File: config.mk
export PLATFORM = ihp-sg13g2
export DESIGN_NAME = countdown_timer_flat
export DESIGN_NICKNAME = d
export VERILOG_FILES = /design/src/rtl/countdown_timer_pkg.sv /design/src/rtl/countdown_timer_if.sv /design/src/rtl/countdown_timer_digit.sv /design/src/rtl/countdown_timer.sv /design/src/flat_wrapper.sv
export SDC_FILE = /design/constraint.sdc
export NUM_CORES = 1
export LEC_CHECK = 0
export CAP_MARGIN = 25
export CELL_PAD_IN_SITES_DETAIL_PLACEMENT = 1
export CELL_PAD_IN_SITES_GLOBAL_PLACEMENT = 1
export CORE_AREA = 22 22 85 88
export CTS_CLUSTER_DIAMETER = 30
export DETAILED_ROUTE_END_ITERATION = 7
export DIE_AREA = 0 0 107 110
export DONT_BUFFER_PORTS = 1
export GPL_TIMING_DRIVEN = 0
export PLACE_DENSITY = 0.71
export SKIP_LAST_GASP = 1
export SLEW_MARGIN = 20
export SYNTH_ARGS = -nofsm -noshare
export SYNTH_HDL_FRONTEND = slang
export SYNTH_SLANG_ARGS = --single-unit
File: constraint.sdc
create_clock -name clk -period 1.6 [get_ports clk]
set_clock_uncertainty 0.2 [all_clocks]
set_input_delay 0.08 -clock clk [delete_from_list [all_inputs] [get_ports clk]]
set_output_delay 0.08 -clock clk [all_outputs]
set_load 0.01 [all_outputs]
File: src/rtl/countdown_timer_pkg.sv
`default_nettype none
// ============================================================================
//  Module   : countdown_timer_pkg
//  Purpose  : Shared types and constants for the two-digit BCD countdown timer
//  Revision : 1.0  initial release
// ============================================================================
package countdown_timer_pkg;

  // Width of one BCD digit and the largest legal BCD value
  localparam int DIGIT_W = 4;
  localparam logic [DIGIT_W-1:0] BCD_MAX = DIGIT_W'(9);

  // Controller state encoding
  typedef enum logic [1:0] {
    ST_IDLE   = 2'd0,
    ST_RUN    = 2'd1,
    ST_PAUSED = 2'd2,
    ST_DONE   = 2'd3
  } state_t;

  // Saturate an out-of-range preset nibble to the largest BCD digit
  function automatic logic [DIGIT_W-1:0] bcd_clamp(input logic [DIGIT_W-1:0] v);
    return (v > BCD_MAX) ? BCD_MAX : v;
  endfunction

endpackage : countdown_timer_pkg
`default_nettype wire

File: src/rtl/countdown_timer_if.sv
`default_nettype none
// ============================================================================
//  Module   : countdown_timer_if
//  Purpose  : Control/status bundle between a timer client and the timer
//  Revision : 1.0  initial release
// ============================================================================
interface countdown_timer_if;
  import countdown_timer_pkg::*;

  // Client -> timer
  logic               tick;
  logic               load;
  logic [DIGIT_W-1:0] preset_tens;
  logic [DIGIT_W-1:0] preset_ones;
  logic               start;
  logic               pause;

  // Timer -> client
  logic [DIGIT_W-1:0] tens;
  logic [DIGIT_W-1:0] ones;
  logic               running;
  logic               zero;
  logic               done;

  // Client side
  modport master (
    output tick, load, preset_tens, preset_ones, start, pause,
    input  tens, ones, running, zero, done
  );

  // Timer side
  modport slave (
    input  tick, load, preset_tens, preset_ones, start, pause,
    output tens, ones, running, zero, done
  );

endinterface : countdown_timer_if
`default_nettype wire

File: src/rtl/countdown_timer_digit.sv
`default_nettype none
// ============================================================================
//  Module   : bcd_down_digit
//  Purpose  : One loadable BCD down-counting digit with borrow output
//  Revision : 1.0  initial release
// ============================================================================
module bcd_down_digit
  import countdown_timer_pkg::*;
(
  input  logic               clk,
  input  logic               init,
  input  logic               en,
  input  logic               load,
  input  logic [DIGIT_W-1:0] d,
  output logic [DIGIT_W-1:0] q,
  output logic               borrow_out
);

  logic [DIGIT_W-1:0] r_q;

  // Digit register: reset, then load, then decrement with 0 -> 9 wrap
  always_ff @(posedge clk) begin
    if (init) begin
      r_q <= '0;
    end else if (load) begin
      r_q <= d;
    end else if (en) begin
      r_q <= (r_q == '0) ? BCD_MAX : (r_q - DIGIT_W'(1));
    end
  end

  assign q = r_q;

  // A decrement request arriving at 0 must be passed on to the next digit
  assign borrow_out = en && (r_q == '0);

endmodule : bcd_down_digit
`default_nettype wire

File: src/rtl/countdown_timer.sv
`default_nettype none
// ============================================================================
//  Module   : countdown_timer
//  Purpose  : Two-digit BCD countdown timer with start/pause/load control
//  Revision : 1.0  initial release
// ============================================================================
module countdown_timer
  import countdown_timer_pkg::*;
(
  input  logic              clk,
  input  logic              init,
  countdown_timer_if.slave  bus
);

  state_t             r_state;
  logic               r_running;
  logic               r_done;

  logic [DIGIT_W-1:0] w_tens;
  logic [DIGIT_W-1:0] w_ones;
  logic [DIGIT_W-1:0] w_preset_tens;
  logic [DIGIT_W-1:0] w_preset_ones;
  logic               w_zero;
  logic               w_dec;
  logic               w_ones_borrow;
  logic               w_tens_borrow_unused;
  logic               w_last_count;

  // Out-of-range presets are saturated before they reach the digits
  assign w_preset_tens = bcd_clamp(bus.preset_tens);
  assign w_preset_ones = bcd_clamp(bus.preset_ones);

  assign w_zero = (w_tens == '0) && (w_ones == '0);

  // One count per tick, only while running; load and pause both suppress it,
  // and the zero guard keeps the tens digit from ever wrapping
  assign w_dec = (r_state == ST_RUN) && bus.tick && !bus.load && !bus.pause && !w_zero;

  // This decrement takes the count from 01 to 00
  assign w_last_count = w_dec && (w_tens == '0) && (w_ones == DIGIT_W'(1));

  // Controller: state plus registered running/done flags
  always_ff @(posedge clk) begin
    if (init) begin
      r_state   <= ST_IDLE;
      r_running <= 1'b0;
      r_done    <= 1'b0;
    end else begin
      r_done <= 1'b0;
      if (bus.load) begin
        r_state   <= ST_IDLE;
        r_running <= 1'b0;
      end else begin
        case (r_state)
          ST_IDLE: begin
            if (bus.start && !w_zero) begin
              r_state   <= ST_RUN;
              r_running <= 1'b1;
            end
          end
          ST_RUN: begin
            if (bus.pause) begin
              r_state   <= ST_PAUSED;
              r_running <= 1'b0;
            end else if (w_last_count) begin
              r_state   <= ST_DONE;
              r_running <= 1'b0;
              r_done    <= 1'b1;
            end
          end
          ST_PAUSED: begin
            if (!bus.pause && bus.start) begin
              r_state   <= ST_RUN;
              r_running <= 1'b1;
            end
          end
          ST_DONE: begin
            if (!bus.start) begin
              r_state   <= ST_IDLE;
              r_running <= 1'b0;
            end
          end
          default: begin
            r_state   <= ST_IDLE;
            r_running <= 1'b0;
          end
        endcase
      end
    end
  end

  bcd_down_digit u_ones (
    .clk        (clk),
    .init       (init),
    .en         (w_dec),
    .load       (bus.load),
    .d          (w_preset_ones),
    .q          (w_ones),
    .borrow_out (w_ones_borrow)
  );

  // Tens only moves when the ones digit wraps
  bcd_down_digit u_tens (
    .clk        (clk),
    .init       (init),
    .en         (w_ones_borrow),
    .load       (bus.load),
    .d          (w_preset_tens),
    .q          (w_tens),
    .borrow_out (w_tens_borrow_unused)
  );

  assign bus.tens    = w_tens;
  assign bus.ones    = w_ones;
  assign bus.zero    = w_zero;
  assign bus.running = r_running;
  assign bus.done    = r_done;

endmodule : countdown_timer
`default_nettype wire

File: src/flat_wrapper.sv
// flat-port wrapper written by rule: the top's interface ports become plain ports
module countdown_timer_flat import countdown_timer_pkg::*;
  (clk, init, bus_tick, bus_load, bus_preset_tens, bus_preset_ones, bus_start, bus_pause, bus_tens, bus_ones, bus_running, bus_zero, bus_done);
  countdown_timer_if bus_i ();
  input  logic clk;
  input  logic init;
  input wire logic [$bits(bus_i.tick)-1:0] bus_tick;
  input wire logic [$bits(bus_i.load)-1:0] bus_load;
  input wire logic [$bits(bus_i.preset_tens)-1:0] bus_preset_tens;
  input wire logic [$bits(bus_i.preset_ones)-1:0] bus_preset_ones;
  input wire logic [$bits(bus_i.start)-1:0] bus_start;
  input wire logic [$bits(bus_i.pause)-1:0] bus_pause;
  output wire logic [$bits(bus_i.tens)-1:0] bus_tens;
  output wire logic [$bits(bus_i.ones)-1:0] bus_ones;
  output wire logic [$bits(bus_i.running)-1:0] bus_running;
  output wire logic [$bits(bus_i.zero)-1:0] bus_zero;
  output wire logic [$bits(bus_i.done)-1:0] bus_done;
  assign bus_i.tick = bus_tick;
  assign bus_i.load = bus_load;
  assign bus_i.preset_tens = bus_preset_tens;
  assign bus_i.preset_ones = bus_preset_ones;
  assign bus_i.start = bus_start;
  assign bus_i.pause = bus_pause;
  assign bus_tens = bus_i.tens;
  assign bus_ones = bus_i.ones;
  assign bus_running = bus_i.running;
  assign bus_zero = bus_i.zero;
  assign bus_done = bus_i.done;
  countdown_timer u_core (.clk(clk), .init(init), .bus(bus_i));
endmodule
File: ihp-sg13g2_excerpts/config.mk
# Some lines of ihp-sg13g2/config.mk
# A value set with ?= is a default, which the design's own settings replace.
export DONT_USE_CELLS += \
sg13g2_lgcp_1 \
sg13g2_sighold \
sg13g2_slgcp_1 \
sg13g2_dfrbp_2
export IO_PLACER_V ?= Metal2
export IO_PLACER_H ?= Metal3
export CORE_MARGIN ?= 17.5
export PLACE_DENSITY ?= 0.65
export MIN_ROUTING_LAYER    ?= Metal2
export MAX_ROUTING_LAYER    ?= Metal5
File: ihp-sg13g2_excerpts/tech.lef
# Some lines of ihp-sg13g2/lef/sg13g2_tech.lef
LAYER Metal1
  TYPE ROUTING ;
  DIRECTION HORIZONTAL ;
  PITCH 0.42 ;
  WIDTH 0.16 ;
END Metal1
LAYER Metal2
  TYPE ROUTING ;
  DIRECTION VERTICAL ;
  PITCH 0.48 ;
  WIDTH 0.20 ;
END Metal2
LAYER Metal3
  TYPE ROUTING ;
  DIRECTION HORIZONTAL ;
  PITCH 0.42 ;
  WIDTH 0.20 ;
END Metal3
LAYER Metal4
  TYPE ROUTING ;
  DIRECTION VERTICAL ;
  PITCH 0.48 ;
  WIDTH 0.20 ;
END Metal4
LAYER Metal5
  TYPE ROUTING ;
  DIRECTION HORIZONTAL ;
  PITCH 0.42 ;
  WIDTH 0.20 ;
END Metal5
# Some lines of ihp-sg13g2/lef/sg13g2_stdcell.lef
SITE CoreSite
  CLASS CORE ;
  SIZE 0.48 BY 3.78 ;
END CoreSite
File: ihp-sg13g2_excerpts/setRC.tcl
# Some lines of ihp-sg13g2/setRC.tcl
# Resistance in kohm and capacitance in pF, per um of wire. Final timing uses extracted values instead.
set_layer_rc -layer Metal2 -resistance 2.53519E-03 -capacitance 1.69121E-04
set_layer_rc -layer Metal3 -resistance 1.54329E-03 -capacitance 1.82832E-04
set_layer_rc -layer Metal4 -resistance 6.31424E-04 -capacitance 1.66454E-04
set_layer_rc -layer Metal5 -resistance 6.84051E-04 -capacitance 8.57431E-05
set_wire_rc -signal -resistance 2.07259E-03 -capacitance 1.73072E-04
set_wire_rc -clock -resistance 2.48603E-03 -capacitance 1.44812E-04
File: ihp-sg13g2_excerpts/cells.lib
/* Parts of the Liberty data used for synthesis and timing (excerpt, values as in the source).
   Cells: for some kinds of gate, the type with the most instances after synthesis (run 1). It also
   covers part of the worst setup path after layout (run 1). Some of that path's arcs have their
   delay table, in full. Where several tables fit an arc's edges, the slowest sets its delay; tables
   that set no delay on this path are left out. The other tables are samples, cut to their first
   index points. Everything else is left out. */
/* ihp-sg13g2/lib/sg13g2_stdcell_typ_1p20V_25C.lib */
library (sg13g2_stdcell_typ_1p20V_25C) {
  delay_model : table_lookup;
  capacitive_load_unit (1,pf);
  leakage_power_unit : "1pW";
  time_unit : "1ns";
  voltage_unit : "1V";
  input_threshold_pct_fall : 50;
  input_threshold_pct_rise : 50;
  nom_temperature : 25;
  nom_voltage : 1.2;
  output_threshold_pct_fall : 50;
  output_threshold_pct_rise : 50;
  slew_lower_threshold_pct_fall : 20;
  slew_lower_threshold_pct_rise : 20;
  slew_upper_threshold_pct_fall : 80;
  slew_upper_threshold_pct_rise : 80;
  operating_conditions (sg13g2_stdcell_typ_1p20V_25C) {
    process : 1;
    temperature : 25;
    voltage : 1.2;
  }
  lu_table_template (TIMING_DELAY_7x7ds1) {
    variable_1 : input_net_transition;
    variable_2 : total_output_net_capacitance;
  }
  power_lut_template (passive_POWER_7x1ds1) {
    variable_1 : input_transition_time;
  }
  cell (sg13g2_a21oi_1) {
    area : 9.072;
    cell_leakage_power : 114.477;
    pin (Y) {
      direction : "output";
      function : "!((A1*A2)+B1)";
      max_capacitance : 0.3;
    }
    pin (A1) {
      direction : "input";
      capacitance : 0.00301392;
    }
    pin (A2) {
      direction : "input";
      capacitance : 0.00304949;
    }
    pin (B1) {
      direction : "input";
      capacitance : 0.00287829;
    }
  }
  cell (sg13g2_a221oi_1) {
    area : 14.5152;
    pin (Y) {
      direction : "output";
      function : "!((A1*A2)+(B1*B2)+C1)";
      max_capacitance : 0.3;
      timing () {
        related_pin : "A1";
        timing_sense : negative_unate;
        timing_type : combinational;
        when : "(A2 * !B1 * !B2 * !C1)";
        cell_fall (TIMING_DELAY_7x7ds1) {
          index_1 ("0.0186, 0.0966, 0.174, 0.3294, 0.6408, 1.263, 2.5074");
          index_2 ("0.001, 0.0234, 0.039, 0.0648, 0.108, 0.18, 0.3");
          values ( \
            "0.0513112, 0.151401, 0.216943, 0.323935, 0.502083, 0.797444, 1.28912", \
            "0.0874307, 0.193523, 0.25923, 0.36619, 0.54412, 0.839857, 1.33134", \
            "0.111719, 0.232021, 0.300224, 0.408135, 0.586031, 0.881494, 1.37388", \
            "0.147314, 0.294523, 0.372509, 0.488092, 0.669152, 0.964636, 1.45568", \
            "0.197578, 0.389442, 0.485829, 0.623048, 0.824796, 1.13196, 1.62447", \
            "0.264848, 0.524419, 0.650969, 0.827479, 1.07415, 1.42764, 1.95458", \
            "0.351872, 0.70733, 0.880998, 1.11602, 1.44133, 1.88687, 2.51316" \
          );
        }
      }
    }
    pin (A1) {
      direction : "input";
      capacitance : 0.00296655;
    }
    pin (A2) {
      direction : "input";
      capacitance : 0.00300247;
    }
    pin (B1) {
      direction : "input";
      capacitance : 0.00292453;
    }
    pin (B2) {
      direction : "input";
      capacitance : 0.00302059;
    }
    pin (C1) {
      direction : "input";
      capacitance : 0.0028559;
    }
  }
  cell (sg13g2_dfrbpq_1) {
    area : 48.9888;
    cell_leakage_power : 510.516;
    pin (Q) {
      direction : "output";
      function : "IQ";
      max_capacitance : 0.3;
      timing () {
        related_pin : "CLK";
        timing_sense : non_unate;
        timing_type : rising_edge;
        cell_fall (TIMING_DELAY_7x7ds1) {
          index_1 ("0.0186, 0.0966, 0.174, 0.3294, 0.6408, 1.263, 2.5074");
          index_2 ("0.001, 0.0234, 0.039, 0.0648, 0.108, 0.18, 0.3");
          values ( \
            "0.154285, 0.209118, 0.243731, 0.300859, 0.396453, 0.555453, 0.820278", \
            "0.191894, 0.246853, 0.281603, 0.338701, 0.434144, 0.593605, 0.857955", \
            "0.217177, 0.272107, 0.306819, 0.363899, 0.459339, 0.618299, 0.883161", \
            "0.253708, 0.308658, 0.343414, 0.400468, 0.495945, 0.654813, 0.919667", \
            "0.304544, 0.359502, 0.394272, 0.451322, 0.546755, 0.705678, 0.97054", \
            "0.373717, 0.428682, 0.463415, 0.520528, 0.615938, 0.774976, 1.03977", \
            "0.460282, 0.51517, 0.549932, 0.607023, 0.702482, 0.861511, 1.12629" \
          );
        }
      }
    }
    pin (CLK) {
      direction : "input";
      capacitance : 0.00276968;
      internal_power () {
        rise_power (passive_POWER_7x1ds1) {
          index_1 ("0.0186, 0.0966");
          values ( \
            "0.0110468, 0.0106605" \
          );
        }
      }
    }
    pin (D) {
      direction : "input";
      capacitance : 0.00141962;
    }
    pin (RESET_B) {
      direction : "input";
      capacitance : 0.00508666;
    }
    ff (IQ,IQN) {
      clear : "RESET_B'";
      clocked_on : "CLK";
      next_state : "D";
    }
  }
  cell (sg13g2_nand4_1) {
    area : 10.8864;
    pin (Y) {
      direction : "output";
      function : "!(A*B*C*D)";
      max_capacitance : 0.3;
      timing () {
        related_pin : "B";
        timing_sense : negative_unate;
        timing_type : combinational;
        cell_fall (TIMING_DELAY_7x7ds1) {
          index_1 ("0.0186, 0.0966, 0.174, 0.3294, 0.6408, 1.263, 2.5074");
          index_2 ("0.001, 0.0234, 0.039, 0.0648, 0.108, 0.18, 0.3");
          values ( \
            "0.0712232, 0.249198, 0.371532, 0.573904, 0.912287, 1.4768, 2.41725", \
            "0.0971045, 0.281225, 0.404159, 0.607289, 0.945852, 1.51009, 2.45048", \
            "0.115536, 0.311595, 0.435433, 0.638403, 0.97753, 1.54208, 2.48256", \
            "0.142168, 0.366828, 0.495835, 0.701153, 1.0408, 1.60588, 2.54714", \
            "0.179651, 0.458491, 0.602686, 0.821321, 1.16821, 1.73442, 2.67545", \
            "0.235331, 0.597597, 0.774187, 1.02576, 1.4034, 1.98936, 2.93715", \
            "0.322433, 0.80121, 1.02814, 1.34115, 1.78887, 2.44142, 3.4374" \
          );
        }
      }
    }
    pin (A) {
      direction : "input";
      capacitance : 0.00287103;
    }
    pin (B) {
      direction : "input";
      capacitance : 0.00301034;
    }
    pin (C) {
      direction : "input";
      capacitance : 0.00302907;
    }
    pin (D) {
      direction : "input";
      capacitance : 0.00299934;
    }
  }
  cell (sg13g2_nor2_1) {
    area : 7.2576;
    cell_leakage_power : 82.9235;
    pin (Y) {
      direction : "output";
      function : "!(A+B)";
      max_capacitance : 0.3;
    }
    pin (A) {
      direction : "input";
      capacitance : 0.00304068;
    }
    pin (B) {
      direction : "input";
      capacitance : 0.00291906;
    }
  }
}
### The excerpt's cells in the synthesized netlist (run 1)

Cells by type
* dfrbpq_1: number 12, total area 587.9 um^2
* nor2_1: number 11, total area 79.8 um^2
* a21oi_1: number 10, total area 90.7 um^2
* a221oi_1: number 4, total area 58.1 um^2
* nand4_1: number 1, total area 10.9 um^2
* types not in the excerpt (22): number 70, total area 694.9 um^2
* total: number 108, total area 1522.2 um^2

### Cell delays on the worst setup path of the routed design (run 1)

With extracted wires. A load is pins plus wire; the timer also models wire resistance, so a delay can differ from the table's value at that load.

* kind: register to register
* clock arrival at the launching flip-flop: 0.1657 ns

Arcs
* dfrbpq_1: arc CLK to Q, edges rise to fall, input wire delay 0.0000 ns, input transition 0.0676 ns, load 0.0480 pF, cell delay 0.2868 ns, output arrival 0.4524 ns
* nor4_1: arc A to Y, edges fall to rise, input wire delay 0.0009 ns, input transition 0.1517 ns, load 0.0129 pF, cell delay 0.2960 ns, output arrival 0.7494 ns
* nand4_1: arc B to Y, edges rise to fall, input wire delay 0.0001 ns, input transition 0.2801 ns, load 0.0165 pF, cell delay 0.2830 ns, output arrival 1.0325 ns
* o21ai_1: arc A2 to Y, edges fall to rise, input wire delay 0.0002 ns, input transition 0.2341 ns, load 0.0079 pF, cell delay 0.1794 ns, output arrival 1.2121 ns
* a221oi_1: arc A1 to Y, edges rise to fall, input wire delay 0.0001 ns, input transition 0.1390 ns, load 0.0022 pF, cell delay 0.1070 ns, output arrival 1.3192 ns

* data arrival time: 1.3192 ns
* required time: 1.4428 ns
* setup slack: 0.1236 ns

==> results by group, run 1 <==
Yosys
  – Post-synthesis sequential area ratio: 0.3862
  – Cell taking the most area after synthesis: dfrbpq_1
  – Distinct cell type count after synthesis: 27
  – Synth Area per Inst: 14.10 sq um
  – Most frequent cells after synthesis: 12 x dfrbpq_1, 11 x nor2_1, 10 x a21oi_1
  – Top-count cell post-synth: dfrbpq_1
  – Top area cells in the synthesized netlist: dfrbpq_1 39%, a21oi_1 6.0%, o21ai_1 5.4%
  – Post-synth top area share: 0.3862
  – Mapped cell area: 0.001522 sq mm
  – Ys flop type: dfrbpq_1
  – Synth warn: 1
  – FF+latch count, synth: 12
  – Cells after Synth: 108

GRT
  – Total GRT Usage: 0.04924
  – Metal4 usage: 0
  – Initial antenna violation count: 0
  – GRT Metal3 Usage: 0.07261
  – First-pass GRT wire length: 6.285 mm
  – Vias in the first global route: 937
  – Grt peak-use layer: Metal2
  – Largest net degree at the start of global routing: 9
  – Routing usage on Metal2: 0.1307
  – GRT overflow: 0

Floorplan
  – Core region area: 0.004041 sq mm
  – Die area: 0.01177 sq mm
  – Row Count: 17
  – # IOs: 25
  – Initial Utilization: 0.3767
  – Die Wd: 107 um
  – Die height: 110 um
  – Tap cell count: 0

Job
  – # Max-Cap Violations: 0

Placed design
  – Gpl congestion: 0.5206
  – Hpwl dp: 2.998 mm
  – Pre-CTS setup slack: 0.1445 ns
  – IO Port Bufs: 0

Worst hold path
  – Min-delay worst type: in -> reg

Timing
  – RSZ-0062 raised after global routing: false
  – Setup violations, final: 0
  – Worst-margin pin slew: 0.2801 ns
  – Minimum clock period: 1.476 ns
  – Fin. Hold Viols: 0
  – Worst Slack Setup Final: 0.1236 ns
  – Slew Limit Fails: 0
  – Fmax: 677.3 MHz
  – Setup_tns: 0 ns
  – Fin crit share: 0.9228
  – Pins over their fanout limit: 0
  – Slew Limit Headroom: 0.8883

Clocking
  – Post-CTS Hold Buffers: 16
  – Worst skew pair latency: 0.17 ns
  – Clock Tree Root: buf_2
  – CTS tree: done
  – # clock sinks: 12
  – Maximum buffer depth of the clock tree: 2
  – H-Tree Depth: 1
  – TritonCTS Buffers: 3
  – Post-cts gate resize count: 0
  – Clk slew on worst S/H paths: 0.07 ns
  – Post-CTS Setup Bufs: 0

Worst setup path
  – Crit path DAT: 1.32 ns
  – Worst Path Max Fanout: 8
  – Setup Crit Path Kind: reg -> reg
  – Worst EP required: 1.44 ns
  – CP Launch Type: flop
  – CP Capture Type: flop

Routing
  – Vias/cell: 6.149
  – DR DRC count: 0
  – Via count: 867
  – Routed WL per cell: 27.90 um
  – Initial DRC count: 109
  – Post-Route WL: 3.934 mm
  – 1st-pass router iterations: 4
  – Post-DRT Antenna Nets: 0

Pwr
  – Worst supply voltage drop on vdd: 3170 uV
  – Pwr dens: 336.1 mW/mm^2
  – Leak: 127.6 nW

Final layout
  – Layout Nets: 157
  – Share of layout cells above drive strength 1: 0.05674
  – Syn-to-layout area delta: 25.63%
  – Antenna cells: 0

Outcome
  – Outcome: complete, no violations
==> cell usage in the layout, fill, tap and decap left out, drive strengths merged <==
master / instances
dlygate4sd3: 16
dfrbpq: 12
tiehi: 12
nor2: 11
a21oi: 10
o21ai: 9
buf: 9
nor4: 8
nand2: 7
or2: 7
inv: 5
and2: 5
a221oi: 4
nor3: 4
nor2b: 3
nand3: 3
a21o: 3
or4: 2
nand2b: 2
nand3b: 2
and3: 2
nand4: 1
a22oi: 1
mux2: 1
or3: 1
and4: 1
==> power by group <==
| group | switching, W | total, W | internal, W |
|---|---|---|---|
| clock network | 0.0000613 | 0.0000991 | 0.0000376 |
| registers | 0.0000168 | 0.000436 | 0.000419 |
| logic | 0.0000560 | 0.000108 | 0.0000515 |
| total | 0.000134 | 0.000643 | 0.000509 |
==> layout make-up <==
class	count	area, sq um
fillers	295	2128
multi-input cells	87	878.2
flip-flops and latches	12	587.9
repair buffers	19	283.0
tie cells	12	87.09
clock buffers	3	27.22
inverters	5	27.22
plain buffers	3	21.77
==> path summary, 6_finish.rpt <==
| kind | startpoint | end | slack (ns) | cells past startpoint |
|---|---|---|---|---|
| worst max register to register | u_core.u_ones.q[0] | u_core.u_tens.q[2] | 0.12 | 4 |
| worst min-delay path | bus_pause | u_core.bus.running | 0.02 | 3 |
| worst min register to register | u_core.bus.running | u_core.bus.running | 0.23 | 3 |
| worst max-delay path | u_core.u_ones.q[0] | u_core.u_tens.q[2] | 0.12 | 4 |
==> cells by family (layout without fill, tap and decap cells) <==
group | count (synthesis) | count (layout) | synth area share
compound gates | 27 | 27 | 0.1835
buf+inv | 8 | 30 | 0.03218
flops | 12 | 12 | 0.3862
mux | 1 | 1 | 0.01192
other cells | 1 | 12 | 0.004768
simple gates | 59 | 59 | 0.3814
==> metrics by stage <==
step           instance area, sq um  power (W)    util  cells  hold slack [ns]
2_1_floorplan                  1602  0.0005003       -    119         -0.02443
3_3_place_gp                   1602  0.0005183  0.3965    119        -0.004361
3_5_place_dp                   1624  0.0005239  0.4019    122         -0.01082
4_1_cts                        1912  0.0006479  0.4733    141         0.007512
5_1_grt                        1912  0.0006711  0.4733    141          0.03994
6_report                       1912  0.0006428  0.4733    141          0.01712
==> registers in the layout, summed over array words and instances (netlist names) <==
register	cells
u_core.bus.running	1
u_core.bus.done	1
u_core.r_state	2
u_core.u_ones.q	4
u_core.u_tens.q	4
==> per-layer routing <==
layer | vias to the layer above | wire length [um]
Metal1 | 458 | -
Metal5 | - | 0
Metal2 | 403 | 2215
Metal3 | 6 | 1684
Metal4 | 0 | 34
==> critical path, stage by stage (launching register included) <==
cell and delay [ns]:
dfrbpq_1 0.29, nor4_1 0.30, nand4_1 0.28, o21ai_1 0.18, a221oi_1 0.11
No activity file was read; power rests on OpenSTA's default activity.
==> run 2, diff against run 1 <==
--- a/config.mk
+++ b/config.mk
@@ -17,3 +17,2 @@
 export PLACE_DENSITY = 0.71
-export SKIP_LAST_GASP = 1
 export SLEW_MARGIN = 20
==> constraint.sdc (replaced) <==
create_clock -name clk -period 1.6 [get_ports clk]
set_clock_uncertainty 0.2 [all_clocks]
set_input_delay 0 -clock clk [delete_from_list [all_inputs] [get_ports clk]]
set_output_delay 0 -clock clk [all_outputs]
set_load 0.01 [all_outputs]
==> run 2 against run 1 <==
Effect of this change:
- clock power increased by 0.7%
- global-route usage about the same
- total power increased by 0.52%
- final cell count increased by 2.1%
- wire length decreased by 0.89%
- via count increased by 0.35%
- die area unchanged
- setup slack improved by 0.0012 ns
- register-to-register slack about the same
- critical endpoint is now u_core.bus.done
- combinational power about the same
==> results by group, run 2 (synthesis results as in run 1) <==
Outcome
  – Outcome: complete, no violations

Routing
  – 1st-pass router iterations: 4
  – Vias/cell: 6.042
  – Post-DRT Antenna Nets: 0
  – DR DRC count: 0
  – Via count: 870
  – Initial DRC count: 73
  – Routed WL per cell: 27.08 um
  – Post-Route WL: 3.899 mm

GRT
  – Vias in the first global route: 955
  – Initial antenna violation count: 0
  – Routing usage on Metal2: 0.1283
  – Metal4 usage: 0.004085
  – GRT overflow: 0
  – GRT Metal3 Usage: 0.07293
  – First-pass GRT wire length: 6.307 mm
  – Total GRT Usage: 0.04969
  – Largest net degree at the start of global routing: 9
  – Grt peak-use layer: Metal2

Floorplan
  – Initial Utilization: 0.3767
  – Tap cell count: 0
  – Die area: 0.01177 sq mm
  – Core region area: 0.004041 sq mm
  – Die height: 110 um
  – # IOs: 25
  – Die Wd: 107 um
  – Row Count: 17

Job
  – # Max-Cap Violations: 0

Pwr
  – Power share of the clock group: 0.155
  – Worst supply voltage drop on vdd: 3161 uV
  – Sequential Power Share: 0.674
  – Internal: 0.0005106 W
  – Pwr dens: 328.2 mW/mm^2
  – Psw: 0.0001353 W
  – Logic pwr share: 0.171
  – Leak: 124.9 nW
  – Switch share: 0.2095

Final layout
  – Layout Nets: 160
  – Most common cell after layout, fill and taps aside: dlygate4sd3_1
  – Post-layout util: 0.4872
  – Most frequent cells in the layout: 19 x dlygate4sd3_1, 12 x dfrbpq_1, 12 x tiehi
  – Final instance area: 0.001969 sq mm
  – Antenna cells: 0
  – Share of layout cells above drive strength 1: 0.06250
  – Syn-to-layout area delta: 29.32%

Placed design
  – Gpl congestion: 0.5206
  – IO Port Bufs: 0
  – Hpwl dp: 2.998 mm
  – Placed cell areas: 0.001624 sq mm
  – Pre-CTS setup slack: 0.1445 ns

Clocking
  – H-Tree Depth: 1
  – CTS tree: done
  – TritonCTS Buffers: 3
  – Maximum buffer depth of the clock tree: 2
  – Worst skew pair latency: 0.17 ns
  – Clk slew on worst S/H paths: 0.07 ns
  – Clock Tree Root: buf_2
  – # clock sinks: 12

Worst setup path
  – Worst path slowest cell: dlygate4sd3_1
  – CP Capture Type: flop
  – Crit path DAT: 1.33 ns
  – Crit-path max cell delay: 0.43 ns
  – Worst R2R Setup Slack: 0.13 ns
  – R2R cell count: 4
  – CP Launch Type: input pin
  – Worst EP required: 1.46 ns
  – Buffers and inverters on the worst path: 2
  – Worst path most repeated cell: dlygate4sd3_1
  – Worst R2R Start: u_core.r_state[1]
  – Top delay family on crit path: buffers and inverters
  – Setup Crit Path Kind: in -> reg
  – Worst Path Max Fanout: 5
  – Reg-to-reg endpoint: u_core.bus.done
  – CP cell instances: dlygate4sd3_1 -> nand2b_1 -> nor3_2 -> dlygate4sd3_1 -> and3_1

Worst hold path
  – Min-delay worst type: in -> reg
  – WHS Endpoint: u_core.u_tens.q[2]
  – Hold-critical path depth: 3
  – Hold path startpoint: init

Timing
  – Fin. Hold Viols: 0
  – Minimum clock period: 1.475 ns
  – Worst-margin pin slew: 0.2802 ns
  – Fin crit share: 0.9220
  – Slew Limit Fails: 0
  – Setup violations, final: 0
  – RSZ-0062 raised after global routing: false
  – Slew Limit Headroom: 0.8883
  – Worst Slack Setup Final: 0.1247 ns
  – Setup_tns: 0 ns
  – Fmax: 677.8 MHz
  – Pins over their fanout limit: 0
-- run 2: cell types whose count changed in the layout (fill, tap and decap cells not counted) --
cell	previous run	this run
nor3_2	0	1
nor3_1	4	3
dlygate4sd3_1	16	19
-- run 2: worst register-to-register path, stage by stage, from the launching register on --
cell	delay (ns)
dfrbpq_1	0.25
or2_1	0.20
nor3_2	0.17
dlygate4sd3_1	0.43
and3_1	0.11
-- run 2: how the worst max path moves through the flow --
| stage | from | end | slack (ns) | cells after the start |
|---|---|---|---|---|
| 2_1_floorplan | u_core.u_tens.q[1] | u_core.bus.running | 0.39 | 4 |
| 3_3_place_gp | u_core.u_ones.q[0] | u_core.u_tens.q[2] | 0.23 | 4 |
| 3_5_place_dp | u_core.u_ones.q[0] | u_core.u_tens.q[2] | 0.14 | 4 |
| 4_1_cts | u_core.r_state[1] | u_core.bus.done | 0.03 | 4 |
| 5_1_grt | u_core.u_ones.q[0] | u_core.u_tens.q[2] | 0.03 | 4 |
| 6_report | bus_load | u_core.bus.done | 0.12 | 5 |
-- run 2: final cells by class --
class,count,area [sq um]
repair buffers,22,332.0
flip-flops and latches,12,587.9
inverters,5,27.22
multi-input cells,87,885.4
tie cells,12,87.09
plain buffers,3,21.77
fillers,291,2072
clock buffers,3,27.22
-- run 2: routing by layer --
| layer | wire length [um] | up-vias |
|---|---|---|
| Metal1 | - | 466 |
| Metal5 | 0 | - |
| Metal4 | 121 | 0 |
| Metal3 | 1651 | 17 |
| Metal2 | 2126 | 387 |
-- run 2: through the flow --
step,power [W],hold slack [ns],std cells
finish,0.0006461,0.1271,144
global route,0.0006745,0.1298,144
CTS,0.0006509,0.1148,144
detailed placement,0.0005239,-0.09082,122
global placement,0.0005183,-0.08436,119
floorplan,0.0005003,-0.1044,119
-- run 2: power groups by stage --
stage	sequential, W	combinational [W]	clock [W]
6_report	0.000436	0.000110	0.0000998
4_1_cts	0.000436	0.000108	0.000107
2_1_floorplan	0.000439	0.0000618	0
5_1_grt	0.000437	0.000123	0.000115
3_5_place_dp	0.000445	0.0000790	0
3_3_place_gp	0.000444	0.0000743	0
-- run 2: repair_timing --
item | CTS | global route
setup buffers | 0 | 0
endpoints found under the hold margin | 12 | 0
hold buffers | 19 | 0
setup endpoints to repair | 0 | 1
resized for setup | 0 | 1
==> run 3, diff against run 2 <==
- RECOVER_POWER: not set -> 100
==> run 3 against run 2 <==
Effect of this change:
- total power is 0.14% lower
- sequential share of layout area is 0.17 points higher
- sequential cell count stayed put
- combinational power hardly changed
- count of clock-buffer cells in the layout stayed put
- sequential power hardly changed
- via count is 0.34% lower
- first-iteration DRC count is 21% higher
- critical path depth is 1 lower
- core utilization is 0.27 points lower
- non-clock buffer count stayed put
- largest cell class unchanged
==> results by group, run 3 (synthesis results as in run 1) <==
Outcome
  – Outcome: complete, no violations

Timing
  – Worst-margin pin slew: 0.2813 ns
  – Slew Limit Fails: 0
  – Slew Limit Headroom: 0.8878
  – Pins over their fanout limit: 0
  – Hold_ws: 0.1272 ns
  – Minimum clock period: 1.463 ns
  – Fin crit share: 0.9144
  – RSZ-0062 raised after global routing: false
  – Setup_tns: 0 ns
  – Worst Slack Setup Final: 0.1369 ns
  – Fin. Hold Viols: 0
  – Fmax: 683.5 MHz
  – Setup violations, final: 0

Clocking
  – # clock sinks: 12
  – Clock Tree Root: buf_2
  – Maximum buffer depth of the clock tree: 2
  – Clk slew on worst S/H paths: 0.07 ns
  – TritonCTS Buffers: 3
  – Post-CTS Setup Bufs: 0
  – CTS tree: done
  – H-Tree Depth: 1
  – Worst skew pair latency: 0.17 ns

Floorplan
  – # IOs: 25
  – Initial Utilization: 0.3767
  – Core region area: 0.004041 sq mm
  – Die area: 0.01177 sq mm
  – Row Count: 17
  – Tap cell count: 0
  – Die Wd: 107 um
  – Die height: 110 um

Final layout
  – FF+latch area: 587.9 sq um
  – Antenna cells: 0
  – Share of layout cells above drive strength 1: 0.05556
  – Layout Nets: 160
  – Syn-to-layout area delta: 28.61%
  – Most frequent cells in the layout: 19 x dlygate4sd3_1, 12 x dfrbpq_1, 12 x tiehi
  – Final instance area: 0.001958 sq mm
  – Multi-input gate area: 874.5 sq um
  – Fillers: 292
  – Most common cell after layout, fill and taps aside: dlygate4sd3_1

GRT
  – Largest net degree at the start of global routing: 9
  – Total GRT Usage: 0.04969
  – Initial antenna violation count: 0
  – Vias in the first global route: 955
  – GRT overflow: 0
  – First-pass GRT wire length: 6.307 mm

Worst setup path
  – Setup Crit Path Kind: reg -> reg
  – CP cell instances: nor4_1 -> nand4_1 -> o21ai_1 -> a221oi_1
  – Worst R2R Setup Slack: 0.14 ns
  – Crit. Startpoint: u_core.u_ones.q[0]
  – Worst path slowest cell: nor4_1
  – CP Capture Type: flop
  – Worst R2R Start: u_core.u_ones.q[0]
  – Worst EP required: 1.44 ns
  – Worst Path Max Fanout: 8
  – Critical Path Sink: u_core.u_tens.q[2]
  – R2R cell count: 4
  – Reg-to-reg endpoint: u_core.u_tens.q[2]
  – Crit path DAT: 1.31 ns
  – Crit-path max cell delay: 0.30 ns
  – CP Launch Type: flop

Routing
  – Via count: 867
  – Vias/cell: 6.021
  – Post-DRT Antenna Nets: 0
  – Routed wl Metal4: 112 um
  – 1st-pass router iterations: 4
  – Metal3 wire length: 1.653 mm
  – DR DRC count: 0
  – Routed WL per cell: 27.09 um
  – Initial DRC count: 88
  – Post-Route WL: 3.901 mm
  – Metal2 Wirelength: 2.136 mm

Pwr
  – Worst supply voltage drop on vdd: 3159 uV
  – Pwr dens: 329.6 mW/mm^2
  – Leak: 125.6 nW
  – Tot Pwr: 0.0006452 W

Job
  – # Max-Cap Violations: 0

Worst hold path
  – Hold-critical path depth: 3
  – Min-delay worst type: in -> reg

Placed design
  – IO Port Bufs: 0
  – Hpwl dp: 2.998 mm
  – Placed cell areas: 0.001624 sq mm
  – Gpl congestion: 0.5206
  – Pre-CTS setup slack: 0.1445 ns
run 3: worst min path at each step:
stage / from / to / slack (ns)
floorplan: bus_preset_ones[2] / u_core.u_ones.q[2] / -0.10
global placement: bus_preset_ones[2] / u_core.u_ones.q[2] / -0.08
finish: init / u_core.u_tens.q[2] / 0.13
global route: init / u_core.u_tens.q[2] / 0.13
CTS: init / u_core.u_tens.q[2] / 0.11
detailed placement: bus_preset_ones[2] / u_core.u_ones.q[2] / -0.09
run 3: timing repair:
action | 4_1_cts | 5_1_grt
gates resized for setup | 0 | 1
hold buffers | 19 | 0
setup endpoints to repair | 0 | 1
hold endpoints to repair | 12 | 0
run 3: through the flow:
stage,utilization,cells
after floorplan,-,119
after global placement,0.3965,119
after detailed placement,0.4019,122
after CTS,0.4854,144
after global routing,0.4845,144
final,0.4845,144
run 3: area by class of cell:
class,instances,share of cell area
clock buffer,3,0.01390
tie,12,0.04449
timing repair buffer,22,0.1696
inverter,5,0.01390
sequential,12,0.3003
buffer,3,0.01112
multi-input combinational,87,0.4467
run 3: report_power, final:
group          internal, W  switching, W   total, W
registers         0.000419     0.0000165   0.000436
logic            0.0000536     0.0000560   0.000110
clock network    0.0000377     0.0000621  0.0000998
run 3: routing by layer:
metal,part of all wire,up-vias,track usage
Metal3,0.42,14,0.07293
Metal4,0.029,0,0.004085
Metal2,0.55,387,0.1283
Metal5,0,-,0
Metal1,-,466,-
run 3: critical path, delay by kind of cell, from the launching register on:
kind,cells,cell delay [ns]
AND/OR/NAND/NOR,2,0.58
flip-flops,1,0.28
AO/OA/AOI/OAI,2,0.28
